## config.mk

```make
export PLATFORM = asap7
export DESIGN_NAME = sign_narrowing_unit
export DESIGN_NICKNAME = d
export VERILOG_FILES = /design/src/rtl/sign_narrowing_unit_pkg.sv /design/src/rtl/sign_narrowing_unit_check.sv /design/src/rtl/sign_narrowing_unit.sv
export SDC_FILE = /design/constraint.sdc
export NUM_CORES = 1
export LEC_CHECK = 0
export ABC_CLOCK_PERIOD_IN_PS = 550
export BUFFER_PORTS_ARGS = -buffer_cell BUFx4_ASAP7_75t_R
export CORE_ASPECT_RATIO = 2
export CORE_UTILIZATION = 45
export CORNER = WC
export CTS_CLUSTER_SIZE = 24
export DETAILED_ROUTE_END_ITERATION = 8
export PLACE_DENSITY = 0.68
export SYNTH_ARGS = -nofsm -noshare
export SYNTH_HDL_FRONTEND = slang
export SYNTH_SLANG_ARGS = --single-unit
```

## constraint.sdc

```tcl
# times in ps, capacitances in fF
create_clock -name clk -period 550 [get_ports clk]
set_input_delay 110 -clock clk [delete_from_list [all_inputs] [get_ports clk]]
set_output_delay 110 -clock clk [all_outputs]
set_load 5 [all_outputs]
```

## src/rtl/sign_narrowing_unit_pkg.sv

```systemverilog
// -----------------------------------------------------------------------------
// sign_narrowing_unit_pkg
// Shared definitions for the store-path narrowing unit: access-size
// encodings, byte-enable constants and saturation limits.
// Optional feature macro: SIGN_NARROW_SAT_EN. When it is defined, the
// saturation limits below are used to clamp overflowing values.
// -----------------------------------------------------------------------------
package sign_narrowing_unit_pkg;

    localparam logic [1:0] SZ_BYTE = 2'b00;
    localparam logic [1:0] SZ_HALF = 2'b01;
    localparam logic [1:0] SZ_WORD = 2'b10;
    localparam logic [1:0] SZ_RSVD = 2'b11;

    localparam logic [3:0] BE_NONE = 4'b0000;
    localparam logic [3:0] BE_ALL  = 4'b1111;

    localparam logic [7:0]  SAT_S8_MAX  = 8'h7F;
    localparam logic [7:0]  SAT_S8_MIN  = 8'h80;
    localparam logic [7:0]  SAT_U8_MAX  = 8'hFF;
    localparam logic [15:0] SAT_S16_MAX = 16'h7FFF;
    localparam logic [15:0] SAT_S16_MIN = 16'h8000;
    localparam logic [15:0] SAT_U16_MAX = 16'hFFFF;

endpackage

```

## src/rtl/sign_narrowing_unit_check.sv

```systemverilog
// -----------------------------------------------------------------------------
// narrow_range_check
// Combinational range check for store narrowing. Decides whether the
// 32-bit register value is representable in the target width (signed or
// unsigned) and produces the narrowed value, right-justified.
// Optional feature macro: SIGN_NARROW_SAT_EN (clamp instead of truncate).
//
// Ports:
//   data      in  32  register value
//   size      in  2   access size (byte/half/word/reserved)
//   is_signed in  1   1 = signed range, 0 = unsigned range
//   ovf       out 1   value not representable in the target width
//   narrowed  out 32  narrowed value in the low bits (word: unchanged)
// -----------------------------------------------------------------------------
module narrow_range_check
    import sign_narrowing_unit_pkg::*;
(
    input  logic [31:0] data,
    input  logic [1:0]  size,
    input  logic        is_signed,
    output logic        ovf,
    output logic [31:0] narrowed
);

`ifdef SIGN_NARROW_SAT_EN
    // Overflow direction follows the sign of the full 32-bit value.
    function automatic logic [7:0] clamp_byte(input logic neg, input logic sgn);
        if (!sgn)
            return SAT_U8_MAX;
        return neg ? SAT_S8_MIN : SAT_S8_MAX;
    endfunction

    function automatic logic [15:0] clamp_half(input logic neg, input logic sgn);
        if (!sgn)
            return SAT_U16_MAX;
        return neg ? SAT_S16_MIN : SAT_S16_MAX;
    endfunction
`endif

    always_comb begin
        ovf      = 1'b0;
        narrowed = data;
        case (size)
            SZ_BYTE: begin
                // Signed fits only if bits 31..7 are a pure sign extension.
                if (is_signed)
                    ovf = !((&data[31:7]) || !(|data[31:7]));
                else
                    ovf = |data[31:8];
                narrowed = {24'b0, data[7:0]};
`ifdef SIGN_NARROW_SAT_EN
                if (ovf)
                    narrowed = {24'b0, clamp_byte(data[31], is_signed)};
`endif
            end
            SZ_HALF: begin
                if (is_signed)
                    ovf = !((&data[31:15]) || !(|data[31:15]));
                else
                    ovf = |data[31:16];
                narrowed = {16'b0, data[15:0]};
`ifdef SIGN_NARROW_SAT_EN
                if (ovf)
                    narrowed = {16'b0, clamp_half(data[31], is_signed)};
`endif
            end
            default: begin
                ovf      = 1'b0;
                narrowed = data;
            end
        endcase
    end

endmodule

```

## src/rtl/sign_narrowing_unit.sv

```systemverilog
// -----------------------------------------------------------------------------
// sign_narrowing_unit
// Store-path narrowing between EX/MEM and data memory. Range-checks the
// register value for byte/half stores, lane-aligns it onto the 32-bit store
// bus, generates byte enables, flags misalignment, and counts overflowing
// beats in a saturating debug counter. One registered stage with a
// valid/ready handshake (latency 1, full throughput).
// Optional feature macro: SIGN_NARROW_SAT_EN (saturate instead of truncate).
//
// Parameters:
//   CNT_W          width of the overflow event counter
// Ports:
//   clk, reset     clock, synchronous active-high reset
//   in_valid/in_ready    input handshake
//   in_data        32-bit register value
//   in_size        00 byte, 01 half, 10 word, 11 reserved
//   in_signed      1 signed range check, 0 unsigned
//   in_addr        low address bits for lane placement
//   out_valid/out_ready  output handshake
//   out_data       lane-aligned narrowed data
//   out_be         byte enables, bit i = lane i
//   out_ovf        value not representable in the target width
//   out_misalign   misaligned address for the size, or reserved size
//   ovf_count      saturating count of accepted overflowing, aligned beats
// -----------------------------------------------------------------------------
module sign_narrowing_unit
    import sign_narrowing_unit_pkg::*;
#(
    parameter int CNT_W = 16
) (
    input  logic             clk,
    input  logic             reset,
    input  logic             in_valid,
    output logic             in_ready,
    input  logic [31:0]      in_data,
    input  logic [1:0]       in_size,
    input  logic             in_signed,
    input  logic [1:0]       in_addr,
    output logic             out_valid,
    input  logic             out_ready,
    output logic [31:0]      out_data,
    output logic [3:0]       out_be,
    output logic             out_ovf,
    output logic             out_misalign,
    output logic [CNT_W-1:0] ovf_count
);

    logic             rc_ovf;
    logic [31:0]      rc_narrowed;
    logic [31:0]      lane_data;
    logic [3:0]       lane_be;
    logic             beat_ovf;
    logic             misalign;
    logic             accept;

    logic             vld_p1;
    logic [31:0]      data_p1;
    logic [3:0]       be_p1;
    logic             ovf_p1;
    logic             mis_p1;
    logic [CNT_W-1:0] cnt_p1;

    narrow_range_check u_check (
        .data      (in_data),
        .size      (in_size),
        .is_signed (in_signed),
        .ovf       (rc_ovf),
        .narrowed  (rc_narrowed)
    );

    assign in_ready = !vld_p1 || out_ready;
    assign accept   = in_valid && in_ready;

    // Stage p0: lane placement, byte enables, misalignment
    always_comb begin
        lane_data = rc_narrowed;
        lane_be   = BE_ALL;
        beat_ovf  = rc_ovf;
        misalign  = 1'b0;
        case (in_size)
            SZ_BYTE: begin
                lane_data = {4{rc_narrowed[7:0]}};
                lane_be   = 4'b0001 << in_addr;
            end
            SZ_HALF: begin
                lane_data = {2{rc_narrowed[15:0]}};
                lane_be   = in_addr[1] ? 4'b1100 : 4'b0011;
                misalign  = in_addr[0];
            end
            SZ_WORD: begin
                lane_data = rc_narrowed;
                lane_be   = BE_ALL;
                misalign  = |in_addr;
            end
            default: begin
                // Reserved size: nothing is written and overflow is meaningless.
                beat_ovf = 1'b0;
                misalign = 1'b1;
            end
        endcase
        if (misalign) begin
            lane_data = 32'b0;
            lane_be   = BE_NONE;
        end
    end

    // Stage p1: output register, held until the downstream accepts
    always_ff @(posedge clk) begin
        if (reset) begin
            vld_p1  <= 1'b0;
            data_p1 <= 32'b0;
            be_p1   <= BE_NONE;
            ovf_p1  <= 1'b0;
            mis_p1  <= 1'b0;
        end else if (accept) begin
            vld_p1  <= 1'b1;
            data_p1 <= lane_data;
            be_p1   <= lane_be;
            ovf_p1  <= beat_ovf;
            mis_p1  <= misalign;
        end else if (out_ready) begin
            vld_p1  <= 1'b0;
        end
    end

    // Misaligned beats never reach memory, so they are not counted.
    always_ff @(posedge clk) begin
        if (reset)
            cnt_p1 <= '0;
        else if (accept && beat_ovf && !misalign && (cnt_p1 != {CNT_W{1'b1}}))
            cnt_p1 <= cnt_p1 + 1'b1;
    end

    assign out_valid    = vld_p1;
    assign out_data     = data_p1;
    assign out_be       = be_p1;
    assign out_ovf      = ovf_p1;
    assign out_misalign = mis_p1;
    assign ovf_count    = cnt_p1;

endmodule

```

==> results of run 1 <==
-- power by group --
part	total [W]	internal [W]	switching (W)
clock	0.0000643	0.0000345	0.0000297
combinational	0.0000542	0.0000259	0.0000276
sequential	0.0000994	0.0000976	0.00000163
total	0.000218	0.000158	0.0000590
-- registers in the layout, indices dropped and copies added, names as in the netlist --
signal and flops:
out_ovf 1, out_data 32, out_misalign 1, out_be 4
out_valid 1, ovf_count 16
-- metal layers --
| metal | up-vias | share of wire [%] | track usage, % |
|---|---|---|---|
| M7 | - | 0 | 0 |
| M6 | 0 | 0 | 0 |
| M5 | 0 | 4.4 | 3.11 |
| M4 | 52 | 6.5 | 2.94 |
| M3 | 178 | 58 | 22.6 |
| M2 | 1946 | 31 | 14.4 |
| M1 | 1480 | - | - |
-- cell families (layout without fill, tap and decap cells) --
family	after synthesis	after routing	share of synthesized area, %
buffers and inverters	121	189	15.1
and+or+nand+nor	111	111	22.0
DFF	55	55	34.3
xor gates and xnor gates	3	3	1.03
AOI/OAI and AO/OA	118	118	27.6
-- final cells by class --
cell class	count	area [sq um]	area share, %
inverters	74	3.25	5.60
multi-input cells	232	23.7	40.9
repair buffers	107	10.7	18.4
flip-flops and latches	55	16.0	27.6
clock buffers	8	1.22	2.11
well taps	106	3.09	5.33
-- cells in the mapped netlist --
cell type and instances:
NOR3x1 2, OR4x1 12, AOI211x1 3, OA21x2 9, AND2x2 38, AO22x1 8, DFFHQNx1 55, OAI22x1 8
AO21x1 46, AND3x1 8, OR3x1 12, BUFx6f 5, NOR2x1 7, OR5x1 4, INVx1 74, OAI21x1 9
AO31x2 1, BUFx3 2, BUFx2 40, XNOR2x2 3, OR2x2 8, AOI21x1 3, NAND2x1 11, AND3x2 1
OR4x2 2, AND4x1 6, OA211x2 31
-- per-stage QoR --
step	utilization, %	power [W]	worst slack (ps)	instance area [sq um]	hold slack (ps)
2_1_floorplan	-	0.000141	66.0	46.8	81.5
3_3_place_gp	55.3	0.000157	15.8	56.8	84.3
3_5_place_dp	55.3	0.000158	9.74	56.8	87.0
4_1_cts	56.4	0.000219	81.8	58.0	52.3
5_1_grt	56.4	0.000223	71.0	58.0	48.4
6_report	56.4	0.000218	78.7	58.0	51.2
-- worst max-delay path by stage --
| stage | to | slack [ps] | from |
|---|---|---|---|
| 2_1_floorplan | ovf_count[1]$_SDFFE_PP0P_ | 66 | in_data[22] |
| 3_3_place_gp | ovf_count[10]$_SDFFE_PP0P_ | 16 | in_data[22] |
| 3_5_place_dp | ovf_count[10]$_SDFFE_PP0P_ | 10 | in_data[22] |
| 4_1_cts | ovf_count[14]$_SDFFE_PP0P_ | 82 | ovf_count[8]$_SDFFE_PP0P_ |
| 5_1_grt | ovf_count[14]$_SDFFE_PP0P_ | 71 | ovf_count[8]$_SDFFE_PP0P_ |
| 6_report | ovf_count[14]$_SDFFE_PP0P_ | 79 | ovf_count[8]$_SDFFE_PP0P_ |
==> run summary, run 1 <==
After clock tree synthesis, the repair step resized 0 gates. The logs give 92 for the DRC violation total after the first TritonRoute iteration and 3656 for the total via count in the routed design. In this run the cell area of the synthesized design comes to 46.8 sq um. The HPWL after detailed placement is 907 um.

STA puts the critical path data arrival time at 538 ps. The number of nets handed over by synthesis was 449. The detail route stage leaves a number of antenna-violating nets equal to 0. Of the cells placed in the final design, the portion with a size suffix greater than 1 is 43.9%.

The number of distinct library cell variants in the gate-level netlist after synthesis was 27. The maximum VDD drop was 0.00135 V. The tools report the first-pass detailed-route iteration total as 4. Number of hold-repair buffers added at the cts stage: 0. The end point of the worst hold path was ovf_count[15]$_SDFFE_PP0P_.

A synthesized cell averages 0.115 sq um. The area growth from synthesis to layout is 23.9%. In this run the most critical hold path is launched from reset. The setup path with the least slack is of type reg -> reg. At the worst endpoint, the required time is 617 ps. The residual DRC count was 0; the number of input and output port buffers inserted was 96.

On the critical path the largest part of the delay comes from simple AND/OR/NAND/NOR gates. The kind of start point of the critical path was a flop. Wire segments on M4 add up to 72 um in the final route. The tools report the achievable frequency as 2120 MHz.

The max-slew violation total from the final report was 0. The total of flip-flops plus latches after synthesis works out to 55. The slew of the pin with the lowest slew margin was 139 ps. Entering global routing, the biggest net connects 29 pins.

The wire length of the first global-routing pass is 1720 um. The endpoint type of the worst setup path was a flop. The tools report the number of nets at the end of the flow as 516. Setup violations remaining at the end of the flow were counted as 0.

For the maximum buffer depth of the clock tree, the log shows 2. After synthesis, the cell types taking the most area are DFFHQNx1 34%, AO21x1 8.6%, OA211x2 7.7%, AND2x2 7.1%, INVx1 6.9%. Along the worst path, the maximum fanout reaches 7. The logs give 151 sq um for the die outline area and 341 um for the total routed wire length on the M2 layer.

The portion of the clock cycle consumed by the worst path in the final layout works out to 85.7%. At the end of routability-driven placement, the weighted congestion stood at 0.552. Walking the worst path, the cells encountered are OR4x1 > OR2x2 > OR2x2 > OR5x1 > XNOR2x2 > AND2x2. Measured along the y axis, the die boundary spans 16.4 um. The tools report the reg-to-reg critical path endpoint as ovf_count[14]$_SDFFE_PP0P_. The gate count of the mapped netlist was 408. The average vias per placed instance is 6.28, and the setup TNS is 0 ps. TritonCTS built the clock tree. Excluding fillers, the count of instances in the completed layout stands at 582. Global route total overflow: 0.

After clock tree synthesis, the clock-pin slew on the worst setup and hold paths is 47 ps. In this design, the critical path's most frequently occurring cell is OR2x2. Setup repair after global routing left no endpoint under its margin. Clock tree synthesis found a total of 55 sinks. The total length of routed wires is 1100 um. The x dimension of the die came out at 9.21 um. The starting utilization of the core area was 45.6%. The library cell used most frequently in the layout, excluding fill and tap cells, is BUFx4.

After detailed routing, the average wire length per cell comes to 1.89 um. Pin placement for this block handled 97 I/O pins. The total core area came out at 103 sq um.

Count of buffers added by post-CTS timing repair for setup: 0. The cell type of the slowest stage on the worst timing path was DFFHQNx1. The clock root buffer was BUFx4. Top cell type by total area after synthesis: DFFHQNx1. For the worst flop-to-flop path, the logic depth is 6.

The worst hold path was traced through 2 stages. The headroom to the max-slew limit came out at 56.5%. 0 antenna diodes ended up in the layout.

The logs give 34.3% for the portion of the post-synthesis area used by sequential elements and 2 for the maximum level of the CTS H-tree. The setup slack of the worst register-to-register path is 79 ps. The class of the most critical hold timing path was in -> reg. After filler insertion, the fill cell instance count of the layout stands at 604. The logs give 6.80 ps for the clock skew after layout and 640 um for the length of routed M3 wiring. The number of buffers added by the clock tree synthesis step was 5. The run gives 1 as the Yosys warning count. The tool flagged a number of max-cap violations equal to 0. The library cells used most frequently in the layout, excluding fill and tap cells, are 101 x BUFx4, 73 x INVx1, 55 x DFFHQNx1. The tools report the clock network latency to the later pin of the worst-skew pair as 87 ps.

The run gives 53 as the number of rows created at floorplan. The logs give 9.00% for the global routing usage summed across all routing layers and 3695 for the number of global-route vias before repair. Dividing total power by cell area gives a power density of 3750 nW/um^2. The critical path runs through a total of 6 cells. In this design, the stage delay of the slowest critical-path cell is 119 ps. The synthesized design devotes to its leading area cell type 34.3% of total area.

Together, buffers and inverters on the worst path number 0. Counting tap cells, the placed design contains a total of 574 instances. The clock period could shrink to 471 ps. The worst register-to-register path begins at ovf_count[8]$_SDFFE_PP0P_. The flow ran to the end, and the final reports show no timing, DRC or antenna violations.

For the hold violation total from the final report, the log shows 0. For the reported leakage power, the log shows 806 nW.
Note: power is estimated with default switching activity, not from simulation.
==> run 2: changes to the inputs <==
- CELL_PAD_IN_SITES_DETAIL_PLACEMENT: unset -> 1
- CELL_PAD_IN_SITES_GLOBAL_PLACEMENT: unset -> 1
- CORE_UTILIZATION: 45 -> 41
- PLACE_DENSITY: 0.68 -> 0.79
- REMOVE_ABC_BUFFERS: unset -> 1
==> run summary, run 2 (synthesized netlist as in run 1, its figures left out) <==
The run finished with clean final reports. The area growth from synthesis to layout came out at 23.0%. The number of input and output port buffers inserted is 96 (unchanged), and the fraction of layout cells with a size suffix above 1 is 43.9% (unchanged). The worst setup path is launched from a flop. The number of cells traversed by the worst register-to-register path was 6 (unchanged). The total setup violations reported at the end of the flow was 0 (unchanged). The number of nets with antenna violations after detailed routing is 0 (unchanged), and the storage element area is 16.0 sq um (unchanged). For the pin count of the biggest net entering global routing, the log shows 51 (+76%). The critical path is of the reg -> reg type.

The first-pass detailed-route iteration total came out at 4 (unchanged). The achievable frequency was 2150 MHz (+1.1%); the number of rows created at floorplan was 55 (+3.8%). The tools report the number of top-level pins as 97 (unchanged). The most common library cell in the layout ignoring fill and taps was BUFx4. Wire length of the first global-routing pass: 1860 um (+8.4%). Clock tree synthesis selected as its root buffer the cell BUFx4. The logs give 6.38 ps (-0.420 ps) for the clock skew after layout and 14.2 ps (+4.42 ps) for the post-placement setup slack. The filler cell count in the final layout was 831 (+38%); the x dimension of the die was 9.56 um (+3.7%). The final critical-path setup slack is 84.0 ps (+5.34 ps), and the number of nets at the end of the flow is 516 (unchanged). The chip height was 17.1 um (+4.2%). The average vias per placed instance works out to 6.26 (-0.30%).

The number of global-route vias before repair was 3806 (+3.0%); the post-cts sizing count was 0 (unchanged). The detailed placer's ending HPWL is 962 um (+6.1%), and the number of cells traversed by the worst hold path is 2 (unchanged). The total core area is 111 sq um (+8.5%), and the clock network latency to the later pin of the worst-skew pair is 86 ps (about the same). For the critical path data arrival time, the log shows 550 ps (+12 ps). The max-slew violation total from the final report was 0 (unchanged). In the layout the commonest cells are 101 x BUFx4, 73 x INVx1, 55 x DFFHQNx1. The reported leakage power was 792 nW (-1.7%); the setup TNS was 0 ps (unchanged). Portion of the clock cycle consumed by the worst path in the final layout: 84.7% (-0.97 points). For the routability congestion estimate from global placement, the log shows 0.541 (-2.0%). Setup repair after global routing left no endpoint under its margin.

The antenna diode count was 0 (unchanged); the total area of multi-input combinational cells was 23.7 sq um (unchanged). The global route total overflow is 0 (unchanged). Total power density per cell area: 3450 nW/um^2 (-8.0%). For the maximum VDD drop, the log shows 0.000992 V (-27%).

The tools report the maximum buffer depth of the clock tree as 2 (unchanged). The logs give 26.1% (-30 points) for the headroom to the max-slew limit and 0 (unchanged) for the number of violations of the max-capacitance limit. Routed wirelength normalized by instance count: 2.01 um (+5.9%). For the sink count of the clock tree, the log shows 55 (unchanged). The die outline area is 164 sq um (+8.1%).

TritonCTS built the clock tree. For the count of buffers added by post-CTS timing repair for setup, the log shows 0 (unchanged). The number of buffers added by the clock tree synthesis step was 5 (unchanged); the total via count in the routed design was 3670 (+0.38%). The number of flip-flops under the largest register name was 32 (unchanged); the largest fanout of any net on the critical path was 8 (+1). The global routing usage summed across all routing layers is 8.97% (-0.033 points). The min-delay analysis places its worst path in the category in -> reg.

The logs give 634 ps (+17 ps) for the data required time at the worst endpoint and 0 (unchanged) for the residual DRC count. The total length of routed wires was 1180 um (+6.6%); the starting utilization of the core area was 42.0% (-3.6 points). The logs give 0 (unchanged) for the number of hold-repair buffers added at the cts stage and 56.8 sq um (about the same) for the cell area after placement. STA classifies the critical path endpoint as a flop. The tools report the setup slack of the worst register-to-register path as 84 ps (+5 ps).

The post-layout minimum cycle time was 466 ps (-5.34 ps); the hold violation total from the final report was 0 (unchanged). The clock transition at the registers of the reported paths is 48 ps (about the same), and the slew of the pin with the lowest slew margin is 236 ps (+97.3 ps). The tools report the post-route standard cell area excluding fillers as 57.6 sq um (-0.78%).

The run gives 2 (unchanged) as the maximum level of the CTS H-tree. For the DRC violation total after the first TritonRoute iteration, the log shows 78 (-15%).
[run 2: stage by stage]
stage	util (%)	hold WS, ps	std cells	total power, W
6_report	51.6	48.1	586	0.000199
5_1_grt	51.6	45.9	586	0.000204
4_1_cts	51.6	48.1	586	0.000200
3_5_place_dp	51.0	85.7	578	0.000158
3_3_place_gp	51.0	85.0	578	0.000157
2_1_floorplan	-	80.3	361	0.000136
[run 2: final timing paths]
kind	from	end
hold reg to reg	out_be[3]$_SDFFE_PP0P_	out_be[3]$_SDFFE_PP0P_
setup / recovery	ovf_count[1]$_SDFFE_PP0P_	ovf_count[10]$_SDFFE_PP0P_
hold / removal	reset	out_be[3]$_SDFFE_PP0P_
setup reg to reg	ovf_count[1]$_SDFFE_PP0P_	ovf_count[10]$_SDFFE_PP0P_
[run 2: layout make-up]
type,count,share of cell area [%]
Timing Repair Buffer,107,18.4
Inverter,74,5.65
Clock inverter,2,0.253
Sequential cell,55,27.9
Tap cell,110,5.57
Multi-Input combinational cell,232,41.2
Clock buffer,6,1.01
[run 2: routing by layer]
| layer | vias up | track usage (%) | routed length, um |
|---|---|---|---|
| M2 | 1973 | 16.2 | 389 |
| M4 | 45 | 2.65 | 84 |
| M6 | 0 | 0 | 0 |
| M5 | 0 | 2.88 | 39 |
| M1 | 1480 | - | - |
| M7 | - | 0 | 0 |
| M3 | 172 | 21.1 | 661 |
[run 2: power breakdown]
group	total [W]	internal [W]	leakage, nW	switching [W]
Clock	0.0000453	0.0000156	11.3	0.0000297
Combinational	0.0000542	0.0000259	635	0.0000277
Sequential	0.0000993	0.0000976	145	0.00000158
Total	0.000199	0.000139	792	0.0000590
[run 2: critical path: stages, from the launching register on]
cell,delay [ps]
DFFHQNx1,110
OR4x1,81
OR2x2,46
OR3x1,52
OR3x1,78
OR4x1,67
AND3x2,29
==> run 3: changes to the inputs <==
- ABC_CLOCK_PERIOD_IN_PS: 550 -> 420
- CORE_UTILIZATION: 41 -> 37
- PLACE_DENSITY: 0.79 -> 0.76
- clock period: 550 -> 420 ps (I/O delays scaled with it)
==> run summary, run 3 (synthesized netlist as in run 1, its figures left out) <==
The startpoint identified for the worst hold timing path is reset. The tools report the maximum VDD drop as 0.00134 V (+35%). The worst setup path is captured at a flop. The kind of start point of the critical path was a flop.

The total routed wire length on the M2 layer is 417 um (+7.2%), and the portion of the clock cycle consumed by the worst path in the final layout is 99.6% (+15 points). The reported leakage power is 872 nW (+10%), and the area growth from synthesis to layout is 33.0%. The run gives 3913 (+6.6%) as the total via count in the routed design. TritonCTS built the clock tree. The total power density per cell area came out at 4270 nW/um^2 (+23%). The type of the setup path with the least slack is reg -> reg. The filler cell count in the final layout is 952 (+15%).

The end point of the worst hold path is out_valid$_SDFFE_PP0P_. The placed cell count is 638 (+10%), and the residual DRC count is 0 (unchanged). The tools report the setup slack of the worst register-to-register path as 2 ps (-82 ps).

The tools report the number of buffers added by the clock tree synthesis step as 5 (unchanged). The tools report the max-slew violation total from the final report as 0 (unchanged). The run gives 2 (-2) as the first-pass detailed-route iteration total. Largest fanout of any net on the critical path: 8 (unchanged).

Global route total overflow: 0 (unchanged). The clock network latency to the later pin of the worst-skew pair is 87 ps (about the same), and the critical path data arrival time is 507 ps (-43 ps). The tools report the clock root buffer as BUFx4. The number of cells traversed by the worst hold path was 2 (unchanged); the fraction of layout cells with a size suffix above 1 was 50.3% (+6.4 points). The logs give 1940 um (+4.2%) for the wire length of the first global-routing pass and 1.63 ps (-82.4 ps) for the final critical-path setup slack.

Number of global-route vias before repair: 3991 (+4.9%). The number of top-level pins is 97 (unchanged). The total length of routed wires is 1250 um (+6.0%), and the starting utilization of the core area is 37.9% (-4.1 points). The detailed placer's ending HPWL was 1040 um (+8.0%); the final hold slack was 20.4 ps (-27.6 ps). The average vias per placed instance was 6.03 (-3.7%); the number of input and output port buffers inserted was 96 (unchanged).

The logs give 2390 MHz (+11%) for the achievable frequency and 41 (-47%) for the DRC violation total after the first TritonRoute iteration. The tools report the number of violations of the max-capacitance limit as 0 (unchanged). The tools report the total setup violations reported at the end of the flow as 0 (unchanged). The routability congestion estimate from global placement is 0.546 (+0.92%), and the headroom to the max-slew limit is 52.7% (+27 points). Leaving out fill and tap cells, the most frequent cells in the layout are 101 x BUFx4, 73 x INVx1, 60 x BUFx2. Number of cells traversed by the worst register-to-register path: 6 (unchanged).

The flow ran to the end, and the final reports show no timing, DRC or antenna violations. The maximum buffer depth of the clock tree is 2 (unchanged). The filler-free cell count of the finished design was 649 (+11%). The M4 layer wire length in the routed design is 80 um (-4.8%). Data required time at the worst endpoint: 508 ps (-125 ps). The clock transition at the registers of the reported paths came out at 47 ps (about the same). The worst register-to-register path ends at ovf_count[10]$_SDFFE_PP0P_. Clock skew after layout: 6.55 ps (+0.174 ps). For the hold violation total from the final report, the log shows 0 (unchanged). The number of nets at the end of the flow was 573 (+11%). The sink count of the clock tree is 55 (unchanged), and the number of rows created at floorplan is 58 (+5.5%). The tools report the global routing usage summed across all routing layers as 8.59% (-0.38 points). The pin count of the biggest net entering global routing was 32 (-37%); the x dimension of the die was 9.95 um (+4.2%). The chip height is 17.9 um (+4.6%), and the maximum level of the CTS H-tree is 2 (unchanged).

The tools report the final design utilization as 50.4% (-1.2 points). The min-delay analysis places its worst path in the category in -> reg. The total core area is 123 sq um (+11%).

The most common library cell in the layout ignoring fill and taps was BUFx4. The slew of the pin with the lowest slew margin was 151 ps (-85.0 ps); the routed wirelength normalized by instance count was 1.92 um (-4.3%). The length of routed M3 wiring was 708 um (+7.1%); the post-layout minimum cycle time was 418 ps (-47.6 ps). For the die outline area, the log shows 178 sq um (+9.0%). The number of flip-flops under the largest register name is 32 (unchanged). In this run the critical register-to-register path is launched from ovf_count[2]$_SDFFE_PP0P_. The number of nets with antenna violations after detailed routing is 0 (unchanged).

The antenna diode count is 0 (unchanged). The post-placement setup slack was -78.7 ps (-92.9 ps). Setup repair after global routing could not meet its margin everywhere.
[run 3: layout make-up]
cell class / count / area, sq um / area share [%]
Multi-Input combinational cell: 232 / 23.8 / 38.2
Sequential cell: 55 / 16.0 / 25.8
Tap cell: 116 / 3.38 / 5.43
Timing Repair Buffer: 164 / 15.1 / 24.2
Inverter: 74 / 3.25 / 5.22
Clock inverter: 2 / 0.146 / 0.234
Clock buffer: 6 / 0.583 / 0.937
[run 3: what timing repair did]
action	4_1_cts	5_1_grt
hold buffers	0	0
endpoints found under the setup margin	1	7
setup buffers	1	2
cloned	0	0
resized for setup	1	2
pin swaps	3	3
[run 3: where the power goes]
part / switching (W) / internal, W / total [W]
logic: 0.0000377 / 0.0000379 / 0.0000763
registers: 0.00000206 / 0.000128 / 0.000130
clock network: 0.0000388 / 0.0000204 / 0.0000592
[run 3: per-stage QoR]
stage | cell area (sq um) | setup TNS, ps | power [W]
CTS | 62.1 | 0 | 0.000267
global route | 62.2 | -4.90 | 0.000273
finish | 62.2 | 0 | 0.000266
global placement | 61.3 | -1005 | 0.000211
detailed placement | 61.3 | -1089 | 0.000212
floorplan | 43.0 | -1448 | 0.000177
[run 3: layer usage]
layer | part of all wire, % | GRT usage, % | vias to the layer above
M3 | 57 | 21.0 | 173
M6 | 0 | 0 | 0
M2 | 33 | 15.3 | 2102
M4 | 6.4 | 2.39 | 44
M5 | 3.1 | 2.33 | 0
M7 | 0 | 0 | -
M1 | - | - | 1594
[run 3: critical path, cell delays in order, from the launching register on]
cell and delay, ps:
DFFHQNx1 90, OR4x1 73, OR2x2 43, OR3x1 49
OR3x2 73, OR4x1 64, AND3x2 29
[run 3: worst max path at each step]
| stage | from | end | slack (ps) | cells past startpoint |
|---|---|---|---|---|
| 2_1_floorplan | out_valid$_SDFFE_PP0P_ | ovf_count[15]$_SDFFE_PP0P_ | -111 | 6 |
| 3_3_place_gp | in_data[19] | ovf_count[10]$_SDFFE_PP0P_ | -74 | 7 |
| 3_5_place_dp | in_data[19] | ovf_count[10]$_SDFFE_PP0P_ | -79 | 7 |
| 4_1_cts | ovf_count[3]$_SDFFE_PP0P_ | ovf_count[14]$_SDFFE_PP0P_ | 1 | 6 |
| 5_1_grt | ovf_count[2]$_SDFFE_PP0P_ | ovf_count[10]$_SDFFE_PP0P_ | -4 | 6 |
| 6_report | ovf_count[2]$_SDFFE_PP0P_ | ovf_count[10]$_SDFFE_PP0P_ | 2 | 6 |
